[src/rtl/imem_loader_if.sv]
// ============================================================================
// imem_loader_if : host byte stream and CPU instruction-fetch port bundle
// Rev 1.0
// ============================================================================
`default_nettype none

interface imem_loader_if;
   logic       start;
   logic       in_valid;
   logic [7:0] in_data;
   logic       in_ready;
   logic [7:0] imem_addr;
   logic [7:0] imem_data;

   modport master (
      output start, in_valid, in_data, imem_addr,
      input  in_ready, imem_data
   );

   modport slave (
      input  start, in_valid, in_data, imem_addr,
      output in_ready, imem_data
   );
endinterface

`default_nettype wire

[src/rtl/imem_loader.sv]
// ============================================================================
// imem_loader : 256x8 instruction array with checksummed host loader
// Rev 1.0
// ============================================================================
`default_nettype none

module imem_loader #(
   parameter logic [7:0] NOP_WORD    = 8'hC0,
   parameter bit         CHECKSUM_EN = 1'b1
) (
   input  wire logic       clk,
   input  wire logic       areset,
   imem_loader_if.slave    bus,
   output logic            cpu_run,
   output logic            busy,
   output logic            err,
   output logic [8:0]      prog_len
);

   typedef enum logic [2:0] {
      S_IDLE  = 3'd0,
      S_HDR   = 3'd1,
      S_LOAD  = 3'd2,
      S_CKSUM = 3'd3,
      S_RUN   = 3'd4,
      S_ERR   = 3'd5
   } state_t;

   state_t     r_state;
   state_t     w_nxt;
   logic       r_in_ready;
   logic [7:0] r_wptr;
   logic [7:0] r_sum;
   logic [8:0] r_len;
   logic [7:0] r_mem [256];

   logic       w_xfer;
   logic       w_last;
   logic       w_nxt_busy;

   assign w_xfer = bus.in_valid && r_in_ready;
   // len==256 finishes when wptr reaches 255, so compare in 9 bits
   assign w_last = ({1'b0, r_wptr} == (r_len - 9'd1));

   always_comb begin
      w_nxt = r_state;
      case (r_state)
         S_IDLE, S_RUN, S_ERR: begin
            if (bus.start) w_nxt = S_HDR;
         end
         S_HDR: begin
            if (w_xfer) w_nxt = S_LOAD;
         end
         S_LOAD: begin
            if (w_xfer && w_last) w_nxt = CHECKSUM_EN ? S_CKSUM : S_RUN;
         end
         S_CKSUM: begin
            if (w_xfer) w_nxt = (bus.in_data == r_sum) ? S_RUN : S_ERR;
         end
         default: w_nxt = S_IDLE;
      endcase
   end

   assign w_nxt_busy = (w_nxt == S_HDR) || (w_nxt == S_LOAD) || (w_nxt == S_CKSUM);

   always_ff @(posedge clk or negedge areset) begin
      if (!areset) begin
         r_state    <= S_IDLE;
         r_in_ready <= 1'b0;
         busy       <= 1'b0;
         cpu_run    <= 1'b0;
         err        <= 1'b0;
         prog_len   <= 9'd0;
         r_wptr     <= 8'd0;
         r_sum      <= 8'd0;
         r_len      <= 9'd0;
      end else begin
         r_state    <= w_nxt;
         r_in_ready <= w_nxt_busy;
         busy       <= w_nxt_busy;
         cpu_run    <= (w_nxt == S_RUN);
         err        <= (w_nxt == S_ERR);

         case (r_state)
            S_IDLE, S_RUN, S_ERR: begin
               if (bus.start) begin
                  r_wptr <= 8'd0;
                  r_sum  <= 8'd0;
               end
            end
            S_HDR: begin
               if (w_xfer) r_len <= (bus.in_data == 8'd0) ? 9'd256 : {1'b0, bus.in_data};
            end
            S_LOAD: begin
               if (w_xfer) begin
                  r_wptr <= r_wptr + 8'd1;
                  r_sum  <= r_sum + bus.in_data;
               end
            end
            default: ;
         endcase

         if (w_nxt == S_RUN && r_state != S_RUN) prog_len <= r_len;
         else if (w_nxt == S_ERR && r_state != S_ERR) prog_len <= 9'd0;
      end
   end

   // Array is not reset; unloaded contents stay hidden behind prog_len
   always_ff @(posedge clk) begin
      if (r_state == S_LOAD && w_xfer) r_mem[r_wptr] <= bus.in_data;
   end

   assign bus.in_ready  = r_in_ready;
   assign bus.imem_data = (cpu_run && ({1'b0, bus.imem_addr} < prog_len))
                          ? r_mem[bus.imem_addr] : NOP_WORD;

endmodule

`default_nettype wire

[src/flat_wrapper.sv]
// flat-port wrapper written by rule: the top's interface ports become plain ports
module imem_loader_flat 
#(
   parameter logic [7:0] NOP_WORD    = 8'hC0,
   parameter bit         CHECKSUM_EN = 1'b1
)
  (clk, areset, cpu_run, busy, err, prog_len, bus_start, bus_in_valid, bus_in_data, bus_imem_addr, bus_in_ready, bus_imem_data);
  imem_loader_if bus_i ();
  input  wire logic clk;
  input  wire logic areset;
  output logic cpu_run;
  output logic busy;
  output logic err;
  output logic [8:0] prog_len;
  input wire logic [$bits(bus_i.start)-1:0] bus_start;
  input wire logic [$bits(bus_i.in_valid)-1:0] bus_in_valid;
  input wire logic [$bits(bus_i.in_data)-1:0] bus_in_data;
  input wire logic [$bits(bus_i.imem_addr)-1:0] bus_imem_addr;
  output wire logic [$bits(bus_i.in_ready)-1:0] bus_in_ready;
  output wire logic [$bits(bus_i.imem_data)-1:0] bus_imem_data;
  assign bus_i.start = bus_start;
  assign bus_i.in_valid = bus_in_valid;
  assign bus_i.in_data = bus_in_data;
  assign bus_i.imem_addr = bus_imem_addr;
  assign bus_in_ready = bus_i.in_ready;
  assign bus_imem_data = bus_i.imem_data;
  imem_loader #(.NOP_WORD(NOP_WORD), .CHECKSUM_EN(CHECKSUM_EN)) u_core (.clk(clk), .areset(areset), .bus(bus_i), .cpu_run(cpu_run), .busy(busy), .err(err), .prog_len(prog_len));
endmodule
[config.mk]
export PLATFORM = asap7
export DESIGN_NAME = imem_loader_flat
export DESIGN_NICKNAME = d
export VERILOG_FILES = /design/src/rtl/imem_loader_if.sv /design/src/rtl/imem_loader.sv /design/src/flat_wrapper.sv
export SDC_FILE = /design/constraint.sdc
export NUM_CORES = 2
export LEC_CHECK = 0
export BUFFER_PORTS_ARGS = -buffer_cell BUFx2_ASAP7_75t_R
export CAP_MARGIN = 20
export CELL_PAD_IN_SITES_DETAIL_PLACEMENT = 1
export CELL_PAD_IN_SITES_GLOBAL_PLACEMENT = 2
export CORE_ASPECT_RATIO = 0.8
export CORE_MARGIN = 3
export CORE_UTILIZATION = 43
export CORNER = TC
export CTS_BUF_LIST = BUFx8_ASAP7_75t_R BUFx16f_ASAP7_75t_R
export CTS_CLUSTER_SIZE = 28
export DETAILED_ROUTE_END_ITERATION = 10
export GPL_TIMING_DRIVEN = 1
export MAX_ROUTING_LAYER = M5
export PLACE_DENSITY = 0.78
export SYNTH_ARGS = -nofsm -noshare
export SYNTH_HDL_FRONTEND = slang
export SYNTH_SLANG_ARGS = --single-unit
[constraint.sdc]
# times in ps, capacitances in fF
create_clock -name clk -period 530 [get_ports clk]
set_input_delay 106 -clock clk [delete_from_list [all_inputs] [get_ports clk]]
set_output_delay 106 -clock clk [all_outputs]
set_load 5 [all_outputs]
[asap7_excerpts/config.mk]
# From asap7/config.mk (excerpt)
# The design's config.mk overrides what is set with ?=.
export DONT_USE_CELLS          = *x1p*_ASAP7* *xp*_ASAP7*
export DONT_USE_CELLS          += SDF* ICG*
export MIN_ROUTING_LAYER       ?= M2
export MIN_CLK_ROUTING_LAYER   ?= M4
export MAX_ROUTING_LAYER       ?= M7
[asap7_excerpts/tech.lef]
# From asap7/lef/asap7_tech_1x_201209.lef (excerpt)
LAYER M2
  TYPE ROUTING ;
  DIRECTION HORIZONTAL ;
  WIDTH 0.018 ;
  PITCH 0.045 0.036 ;
END M2
LAYER M3
  TYPE ROUTING ;
  DIRECTION VERTICAL ;
  PITCH 0.036 ;
  WIDTH 0.018 ;
END M3
LAYER M4
  TYPE ROUTING ;
  DIRECTION HORIZONTAL ;
  PITCH 0.048 ;
  WIDTH 0.024 ;
END M4
LAYER M5
  TYPE ROUTING ;
  DIRECTION VERTICAL ;
  PITCH 0.048 ;
  WIDTH 0.024 ;
END M5
LAYER M6
  TYPE ROUTING ;
  DIRECTION HORIZONTAL ;
  PITCH 0.064 ;
  WIDTH 0.032 ;
END M6
LAYER M7
  TYPE ROUTING ;
  DIRECTION VERTICAL ;
  PITCH 0.064 ;
  WIDTH 0.032 ;
  TYPE ROUTING ;
  DIRECTION VERTICAL ;
END M7
# From asap7/lef/asap7sc7p5t_28_R_1x_220121a.lef (excerpt)
SITE asap7sc7p5t
  CLASS CORE ;
  SIZE 0.054 BY 0.270 ;
END asap7sc7p5t
[asap7_excerpts/setRC.tcl]
# From asap7/setRC.tcl (excerpt)
# Resistance in kohm and capacitance in fF, per um of wire. Final timing uses extracted values instead.
set_layer_rc -layer M2 -resistance 4.62311E-02 -capacitance 1.84542E-01
set_layer_rc -layer M3 -resistance 3.63251E-02 -capacitance 1.53955E-01
set_layer_rc -layer M4 -resistance 2.03083E-02 -capacitance 1.89434E-01
set_layer_rc -layer M5 -resistance 1.93005E-02 -capacitance 1.71593E-01
set_layer_rc -layer M6 -resistance 1.18619E-02 -capacitance 1.76146E-01
set_layer_rc -layer M7 -resistance 1.25311E-02 -capacitance 1.47030E-01
set_wire_rc -signal -resistance 3.23151E-02 -capacitance 1.73323E-01
set_wire_rc -clock -resistance 5.13971E-02 -capacitance 1.44549E-01
[asap7_excerpts/cells.lib]
/* Parts of the Liberty data used for synthesis and timing (excerpt, values as in the source). It
   holds, for a selection of cell families, the type with the most total area after synthesis. It
   also covers part of the worst setup path after synthesis. Some of that path's arcs have their
   delay table, in full. Where several tables fit an arc's edges, the slowest sets its delay; tables
   that set no delay on this path are left out. All files have the units and conditions of the
   first. Other cells, attributes and tables are omitted. */
/* asap7/lib/NLDM/asap7sc7p5t_AO_RVT_TT_nldm_211120.lib.gz */
library (asap7sc7p5t_AO_RVT_TT_nldm_211120) {
  delay_model : table_lookup;
  capacitive_load_unit (1,ff);
  leakage_power_unit : "1pW";
  time_unit : "1ps";
  voltage_unit : "1V";
  nom_temperature : 25;
  nom_voltage : 0.7;
  operating_conditions (PVT_0P7V_25C) {
    process : 1;
    temperature : 25;
    voltage : 0.7;
  }
  cell (AO21x1_ASAP7_75t_R) {
    area : 0.08748;
    leakage_power () {
      value : 121.333;
    }
    pin (Y) {
      direction : output;
      function : "(A1 * A2) + (B)";
    }
    pin (A1) {
      direction : input;
      capacitance : 0.556025;
    }
    pin (A2) {
      direction : input;
      capacitance : 0.57002;
    }
    pin (B) {
      direction : input;
      capacitance : 0.570737;
    }
  }
}
/* asap7/lib/NLDM/asap7sc7p5t_INVBUF_RVT_TT_nldm_220122.lib.gz */
library (asap7sc7p5t_INVBUF_RVT_TT_nldm_211120) {
  lu_table_template (delay_template_7x7_x1) {
    variable_1 : input_net_transition;
    variable_2 : total_output_net_capacitance;
  }
  cell (INVx2_ASAP7_75t_R) {
    area : 0.05832;
    pin (Y) {
      direction : output;
      function : "!A";
      timing () {
        related_pin : "A";
        timing_sense : negative_unate;
        timing_type : combinational;
        cell_fall (delay_template_7x7_x1) {
          index_1 ("5, 10, 20, 40, 80, 160, 320");
          index_2 ("1.44, 2.88, 5.76, 11.52, 23.04, 46.08, 92.16");
          values ( \
            "5.72438, 8.12161, 12.8499, 22.1735, 40.862, 78.2716, 153.012", \
            "7.30973, 9.83937, 14.5092, 23.8839, 42.5137, 79.938, 154.639", \
            "9.59509, 12.9774, 18.1067, 27.4291, 46.1422, 83.5147, 158.124", \
            "12.5998, 17.2747, 24.2315, 34.7631, 53.3924, 90.5851, 165.239", \
            "16.4394, 22.9061, 32.6405, 46.77, 67.9027, 104.956, 179.416", \
            "21.1929, 30.1373, 43.4081, 62.7872, 91.71, 134.283, 208.809", \
            "26.7563, 38.9331, 57.5861, 84.5454, 124.127, 182.486, 267.653" \
          );
        }
      }
    }
    pin (A) {
      direction : input;
      capacitance : 1.19281;
    }
  }
}
/* asap7/lib/NLDM/asap7sc7p5t_OA_RVT_TT_nldm_211120.lib.gz */
library (asap7sc7p5t_OA_RVT_TT_nldm_211120) {
  lu_table_template (delay_template_7x7_x1) {
    variable_1 : input_net_transition;
    variable_2 : total_output_net_capacitance;
  }
  cell (OA211x2_ASAP7_75t_R) {
    area : 0.11664;
    pin (Y) {
      direction : output;
      function : "(A1 * B * C) + (A2 * B * C)";
      timing () {
        related_pin : "B";
        timing_sense : positive_unate;
        timing_type : combinational;
        when : "(A1 * A2 * C)";
        cell_fall (delay_template_7x7_x1) {
          index_1 ("5, 10, 20, 40, 80, 160, 320");
          index_2 ("1.44, 2.88, 5.76, 11.52, 23.04, 46.08, 92.16");
          values ( \
            "35.09, 39.0991, 45.5272, 56.2338, 75.6081, 113.393, 188.486", \
            "36.8354, 40.8781, 47.2683, 57.9714, 77.4708, 115.231, 190.341", \
            "40.1358, 44.159, 50.5925, 61.3056, 80.8182, 118.601, 193.693", \
            "47.7278, 51.6978, 58.1822, 68.9126, 88.4301, 126.244, 201.343", \
            "61.6576, 65.7377, 72.195, 82.9658, 102.491, 140.269, 215.308", \
            "82.877, 87.5061, 94.5731, 105.796, 125.486, 163.275, 238.28", \
            "113.474, 118.779, 126.622, 138.773, 158.961, 196.839, 271.905" \
          );
        }
      }
    }
    pin (A1) {
      direction : input;
      capacitance : 0.488092;
    }
    pin (A2) {
      direction : input;
      capacitance : 0.516908;
    }
    pin (B) {
      direction : input;
      capacitance : 0.393812;
    }
    pin (C) {
      direction : input;
      capacitance : 0.404454;
    }
  }
  cell (OA21x2_ASAP7_75t_R) {
    area : 0.10206;
    leakage_power () {
      value : 177.822;
    }
    pin (Y) {
      direction : output;
      function : "(A1 * B) + (A2 * B)";
    }
    pin (A1) {
      direction : input;
      capacitance : 0.554684;
    }
    pin (A2) {
      direction : input;
      capacitance : 0.584891;
    }
    pin (B) {
      direction : input;
      capacitance : 0.572654;
    }
  }
}
/* asap7/lib/NLDM/asap7sc7p5t_SEQ_RVT_TT_nldm_220123.lib */
library (asap7sc7p5t_SEQ_RVT_TT_nldm_220123) {
  cell (DFFHQNx1_ASAP7_75t_R) {
    area : 0.2916;
    leakage_power () {
      value : 229.737;
    }
    pin (QN) {
      direction : output;
      function : "IQN";
    }
    pin (CLK) {
      direction : input;
      capacitance : 0.474736;
    }
    pin (D) {
      direction : input;
      capacitance : 0.558822;
    }
    ff (IQN,IQNN) {
      clocked_on : "CLK";
      next_state : "!D";
    }
  }
}
/* asap7/lib/NLDM/asap7sc7p5t_SIMPLE_RVT_TT_nldm_211120.lib.gz */
library (asap7sc7p5t_SIMPLE_RVT_TT_nldm_211120) {
  cell (AND3x1_ASAP7_75t_R) {
    area : 0.08748;
    leakage_power () {
      value : 100.76;
    }
    pin (Y) {
      direction : output;
      function : "(A * B * C)";
    }
    pin (A) {
      direction : input;
      capacitance : 0.589755;
    }
    pin (B) {
      direction : input;
      capacitance : 0.553015;
    }
    pin (C) {
      direction : input;
      capacitance : 0.55229;
    }
  }
  cell (NAND2x1_ASAP7_75t_R) {
    area : 0.08748;
    leakage_power () {
      value : 91.2355;
    }
    pin (Y) {
      direction : output;
      function : "(!A) + (!B)";
    }
    pin (A) {
      direction : input;
      capacitance : 0.990183;
    }
    pin (B) {
      direction : input;
      capacitance : 0.990331;
    }
  }
}
Yosys cells after proc, flatten, opt, wreduce, memory -nomap -nowiden

Memories as Yosys holds them, arrays and structs flattened.
Index checks and enable logic that the tools add are counted.

Memories: 1
Output and inout port bits: 21
Bits in registers: 40
Input bits: 20
Logic and storage cells: 61
Bits in writable memories: 2048

Memory list:

| name         | words | bits a word | rd ports | clocked after Yosys merged registers in | wr ports | RTL line          | text |
|---|---|---|---|---|---|---|---|
| u_core.r_mem | 256   | 8           | 1        | 0                                       | 1        | imem_loader.sv:35 | `logic [7:0] r_mem [256];` |

$add $sub $neg: 3
Mux-type cells: 17
Equality and inequality tests: 16
Order comparisons: 1
Reduce and logical (&&, ||, !) cells: 15

Operators with widths:

| kind                  | count |
|---|---|
| $mux W8               | 4 |
| $pmux W8 S2           | 2 |
| $mux W9               | 3 |
| $eq A3 B2 Y1 const B  | 4 |
| $eq A3 B3 Y1 const B  | 4 |
| $mux W3               | 4 |
| $pmux W3 S4           | 1 |
| $eq A8 B9 Y1          | 1 |
| $lt A8 B9 Y1          | 1 |
| $sub A9 B1 Y9 const B | 1 |
| $add A8 B1 Y8 const B | 1 |
| $add A8 B8 Y8         | 1 |
| $eq A8 B8 Y1          | 1 |
| $logic_not A8 Y1      | 1 |
| $eq A3 B1 Y1 const B  | 2 |
| $logic_and A1 B1 Y1   | 6 |
| $ne A3 B3 Y1 const B  | 2 |
| $reduce_bool A2 Y1    | 2 |
| $logic_not A3 Y1      | 1 |
| $mux W1               | 3 |
| $reduce_and A3 Y1     | 1 |
| $reduce_or A3 Y1      | 1 |
| $logic_or A1 B1 Y1    | 2 |
| $ne A2 B1 Y1 const B  | 1 |
| other kinds (2)       | 2 |

Depth between registers and ports, before layout

Depth in word-level cells: 9
Mapped depth: 13
Gate-level depth less buffers: 13

Worst setup path before layout

Ideal clock, no wire load.

Path type: input to output
Start point: in bus_imem_addr[1]
End point: out bus_imem_data[3]
Buffers on the path: 3
Data required time: 424.0 ps
Data arrival time: 391.4 ps
Stages on the path: 10
Path slack: 32.6 ps
Path through: BUFx4f > INVx2 > BUFx2 > BUFx2 > OA211x2 > OA21x2 > OA221x2 > OA33x2 > OA221x2 > AO22x2

Word-level cells in the longest chain between the ends: 3
Elaborated cells on any way between the ends: 4
Classes of those cells: order compare (1); mux (1); reduce/logical (1); memory (1)

Ends and longest elaborated chain:

| item                                                                    | RTL line           | text |
|---|---|---|
| from (decl)                                                             | flat_wrapper.sv:18 | `input wire logic [$bits(bus_i.imem_addr)-1:0] bus_imem_addr;` |
| parallel branches: the longest is 2 deep, another holds $mem_v2 Z256 W8 | -                  |  |
| $mux W8 *                                                               | imem_loader.sv:115 | `? r_mem[bus.imem_addr] : NOP_WORD;` |
| to (decl)                                                               | flat_wrapper.sv:20 | `output wire logic [$bits(bus_i.imem_data)-1:0] bus_imem_data;` |

Mark *: on every way between the ends.

Worst setup path after layout

Start point: in bus_imem_addr[0]
End point: out bus_imem_data[5]

The elaborated chain is that of the path after synthesis.

The excerpt's cells in the synthesized netlist

Instances and area:

| cell                          | count | total area (µm²) |
|---|---|---|
| DFFHQNx1                      | 2048  | 597.197 |
| NAND2x1                       | 1877  | 164.200 |
| OA21x2                        | 1363  | 139.108 |
| AO21x1                        | 1523  | 133.232 |
| AND3x1                        | 929   | 81.269 |
| OA211x2                       | 538   | 62.752 |
| INVx2                         | 2     | 0.117 |
| types not in the excerpt (38) | 3220  | 278.026 |
| all cells                     | 11500 | 1455.900 |

Cell delays on the worst setup path before layout

Ideal clock, no wire load.

Path type: input to output
Arrival at the input port: 106.0 ps

Arc by arc:

| cell    | pins    | edges        | input transition (ps) | output load (fF) | cell delay (ps) | arrival at the output (ps) |
|---|---|---|---|---|---|---|
| BUFx4f  | A to Y  | rise to rise | 0.0                   | 6.33             | 18.6            | 124.6 |
| INVx2   | A to Y  | rise to fall | 17.9                  | 2.61             | 11.7            | 136.3 |
| BUFx2   | A to Y  | fall to fall | 12.7                  | 5.34             | 28.7            | 165.0 |
| BUFx2   | A to Y  | fall to fall | 22.3                  | 3.88             | 29.4            | 194.4 |
| OA211x2 | B to Y  | fall to fall | 17.7                  | 0.58             | 37.0            | 231.4 |
| OA21x2  | A2 to Y | fall to fall | 12.7                  | 0.86             | 24.5            | 255.9 |
| OA221x2 | A1 to Y | fall to fall | 9.4                   | 0.54             | 34.6            | 290.6 |
| OA33x2  | A3 to Y | fall to fall | 10.7                  | 0.90             | 39.4            | 329.9 |
| OA221x2 | C to Y  | fall to fall | 15.0                  | 0.54             | 25.9            | 355.9 |
| AO22x2  | B1 to Y | fall to fall | 10.7                  | 5.00             | 35.6            | 391.4 |

Data arrival time: 391.4 ps
Data required time: 424.0 ps
Path slack: 32.6 ps

==> results.sh <==
export IMPL_status="complete, but fails checks"
export IMPL_violations="setup timing"
export IMPL_wl_m2_um=17900
export IMPL_slew_violations=0
export IMPL_die_h_um=58.0
export IMPL_avgSynthCellArea_um2=0.127
export IMPL_mappedNetlistArea_um2=1460
export IMPL_grt_pass1_wl_um=59400
export IMPL_portBuffers=40
export IMPL_worst_slew_pin_slew_ps=269
export IMPL_viasPerCell=8.87
export IMPL_grt_setup_unrepaired="yes"
export IMPL_critical_path_endpoint_type="output pin"
export IMPL_startpoint_type="input pin"
export IMPL_wl_um=41700
export IMPL_synth_seq_cells=2088
export IMPL_hpwl_um=27800
export IMPL_required_ps=424
export IMPL_drt_iter0_markers=2832
export IMPL_cellLeakagePower_nw=1500
export IMPL_cts_root_buffer="BUFx16f"
export IMPL_r2r_cells=8
export IMPL_cap_viol_max_count=0
export IMPL_clock_sinks=2088
export IMPL_finalCritPeriodShare_pct=117
export IMPL_synth_warnings=1
export IMPL_coreArea_um2=3350
export IMPL_cts_made_buffers=113
export IMPL_yosysSeqAreaShare_pct=42.1
export IMPL_cts_hold_buf=0
export IMPL_clock_fmax_ghz=1.62
export IMPL_nNetsFinal=11166
export IMPL_critical_path_class="input pin to output pin"
export IMPL_num_fill_cells=20383
export IMPL_firstDrtPassIters=7
export IMPL_track_usage_pct=15.0
export IMPL_clockBufferDepth=3
export IMPL_die_area_um2=4120
export IMPL_vdd_drop_max_mv=4.53
export IMPL_ioPinCount=41
export IMPL_grt_overflow_total=0
export IMPL_hold_viol=0
export IMPL_cts_tree="done"
export IMPL_postRouteAntennaNets=0
export IMPL_relSlewSlack_pct=15.8
export IMPL_dr_wl_m4_um=4080
export IMPL_grt_max_degree=98
export IMPL_holdWs_ps=28.9
export IMPL_cp_slowest_cell="OA211x2"
export IMPL_place_congestion=0.654
export IMPL_drive_gt1_share_pct=27.4
export IMPL_yosys_cell_types_count=45
export IMPL_path_clk_slew_ps=18
export IMPL_fin_crit_ps=619
export IMPL_p_total_mw=9.66
export IMPL_p_per_area_nw_per_um2=6370
export IMPL_cp_max_fo=49
export IMPL_crit_arrival_ps=513
export IMPL_layout_setup_ws_ps=-88.7
export IMPL_n_antenna_cell=0
export IMPL_htree_levels=3
export IMPL_syn_to_final_growth_pct=4.11
export IMPL_syn_instance_count=11500
export IMPL_die_w_um=71.1
export IMPL_dr_wl_m3_um=19100
export IMPL_slowest_delay_ps=57
export IMPL_post_route_util_pct=45.2
export IMPL_setup_viol_count_final=8
export IMPL_drc_errors=0
export IMPL_worst_hold_path_type="input pin to async pin"
export IMPL_vias=104730
export IMPL_worstSkewPairLatency_ps=109
export IMPL_routedWlPerCell_um=3.53
export IMPL_initial_core_util_pct=43.4
export IMPL_rows=191
export IMPL_path_cells="BUFx16f -> BUFx6f -> BUFx12f -> BUFx16f -> OA211x2 -> AO21x1 -> OA33x2 -> AO21x1 -> OA221x2 -> AO22x2 -> BUFx6f"
export IMPL_clock_skew_ps=17.3
export IMPL_grt_pass1_vias=92542
through the flow:
step / setup TNS, ps / setup WS (ps) / area, um^2 / std cells
finish: -638 / -88.7 / 1520 / 11810
global route: -654 / -86.5 / 1520 / 11810
CTS: -537 / -69.9 / 1510 / 11791
detailed placement: -740 / -101 / 1460 / 11576
global placement: -741 / -101 / 1460 / 11576
floorplan: 0 / 32.6 / 1460 / 11539
worst paths after layout:
| check | slack, ps | from | end |
|---|---|---|---|
| worst max-delay path | -89 | bus_imem_addr[0] | bus_imem_data[5] |
| worst min register to register | 65 | u_core.r_mem[238][1]$_DFFE_PP_ | u_core.r_mem[238][1]$_DFFE_PP_ |
| min in group clk | 36 | bus_start | u_core.r_state[2]$_DFF_PN0_ |
| max in group asynchronous | 454 | areset | u_core.r_wptr[4]$_DFFE_PN0P_ |
| worst min-delay path | 29 | areset | u_core.r_state[0]$_DFF_PN0_ |
| worst max register to register | 36 | u_core.r_state[1]$_DFF_PN0_ | u_core.r_mem[56][7]$_DFFE_PP_ |
layer usage:
metal	vias up	GRT usage [%]	share of wire, %
M6	0	-	0
M2	61036	29.7	43
M1	37939	-	-
M7	-	-	0
M5	0	1.24	1.5
M3	5410	22.4	46
M4	345	2.89	9.8
critical path, delay by kind of cell:
| family | cells | cell delay (ps) |
|---|---|---|
| compound gates | 6 | 239 |
| buf+inv | 5 | 113 |
cell usage after synthesis, drive strengths merged:
cell | instances | area, um^2
AND2 | 89 | 7.84
AND3 | 931 | 81.5
AND4 | 9 | 0.919
AND5 | 4 | 0.642
AO21 | 1523 | 133
AO22 | 8 | 1.14
AO221 | 177 | 25.8
AO32 | 2 | 0.233
AOI21 | 2 | 0.233
AOI211 | 75 | 13.1
AOI22 | 3 | 0.437
BUF | 1114 | 85.0
DFFASRHQN | 40 | 15.2
DFFHQN | 2048 | 597
FA | 5 | 1.02
INV | 964 | 42.2
MAJ | 3 | 0.394
NAND2 | 1886 | 166
NAND3 | 1 | 0.160
NOR2 | 449 | 39.3
OA21 | 1363 | 139
OA211 | 538 | 62.8
OA22 | 1 | 0.146
OA221 | 100 | 23.3
OA31 | 1 | 0.219
OA33 | 53 | 7.73
OAI21 | 5 | 0.583
OAI22 | 1 | 0.146
OR2 | 61 | 5.34
OR3 | 11 | 0.962
OR4 | 8 | 0.816
OR5 | 2 | 0.233
TIEHI | 1 | 0.0437
XNOR2 | 13 | 2.08
XOR2 | 9 | 1.44
sequential cells by signal, summed over array words and instances, names as in the netlist:
signal,count
u_core.busy,1
u_core.cpu_run,1
u_core.err,1
u_core.prog_len,9
u_core.r_len,9
u_core.r_mem,2048
u_core.r_state,3
u_core.r_sum,8
u_core.r_wptr,8
power breakdown:
group / internal (mW) / leakage [nW] / total [mW] / switching (mW)
Combinational: 0.528 / 980 / 1.31 / 0.781
Sequential: 4.76 / 446 / 4.83 / 0.0651
Clock: 1.78 / 73.7 / 3.52 / 1.74
cell families after synthesis:
logic type               synth area share, %
AO/OA/AOI/OAI                           28.0
XOR/XNOR                               0.242
flip-flops                              42.1
AND/OR/NAND/NOR                         20.8
other                                0.00300
adder cells (fa/ha/maj)               0.0971
buffers and inverters                   8.73
cell usage in the layout (no fill, tap or decap), types with 6 or more instances in the layout:
cell type,instances
BUFx12f,30
OR3x1,11
INVx2,26
AO22x2,6
BUFx8,25
OA33x2,53
BUFx16f,132
AND3x1,929
XOR2x2,9
OR4x1,8
TIEHIx1,40
DFFASRHQNx1,40
BUFx3,275
INVx1,970
AO221x1,177
BUFx4f,18
BUFx2,19
NOR2x2,16
NAND2x1,1872
INVx3,19
NOR2x1,433
AO21x1,1520
AND2x2,86
AOI211x1,75
XNOR2x2,13
BUFx6f,217
OA211x2,538
BUFx10,24
AND4x1,9
OA221x2,100
OR2x2,61
NAND2x2,14
DFFHQNx1,2048
INVx6,7
OA21x2,1363
area by class of cell:
class                   instances  area, um^2  share of cell area, %
clock inverters                67        5.04                  0.333
multi-input cells            7333         718                   47.4
inverters                     964        42.4                   2.80
flip-flops and latches       2088         612                   40.4
repair buffers                601        76.3                   5.03
tie cells                      40        1.75                  0.115
clock buffers                 142        43.4                   2.86
well taps                     575        16.8                   1.11
repair_timing:
| item | 4_1_cts | 5_1_grt |
|---|---|---|
| resized for setup | 55 | 70 |
| setup endpoints to repair | 8 | 8 |
| setup buffers | 4 | 14 |
| pin swaps | 13 | 32 |
| cloned | 3 | 5 |
Power figures use the tool's default switching activity.
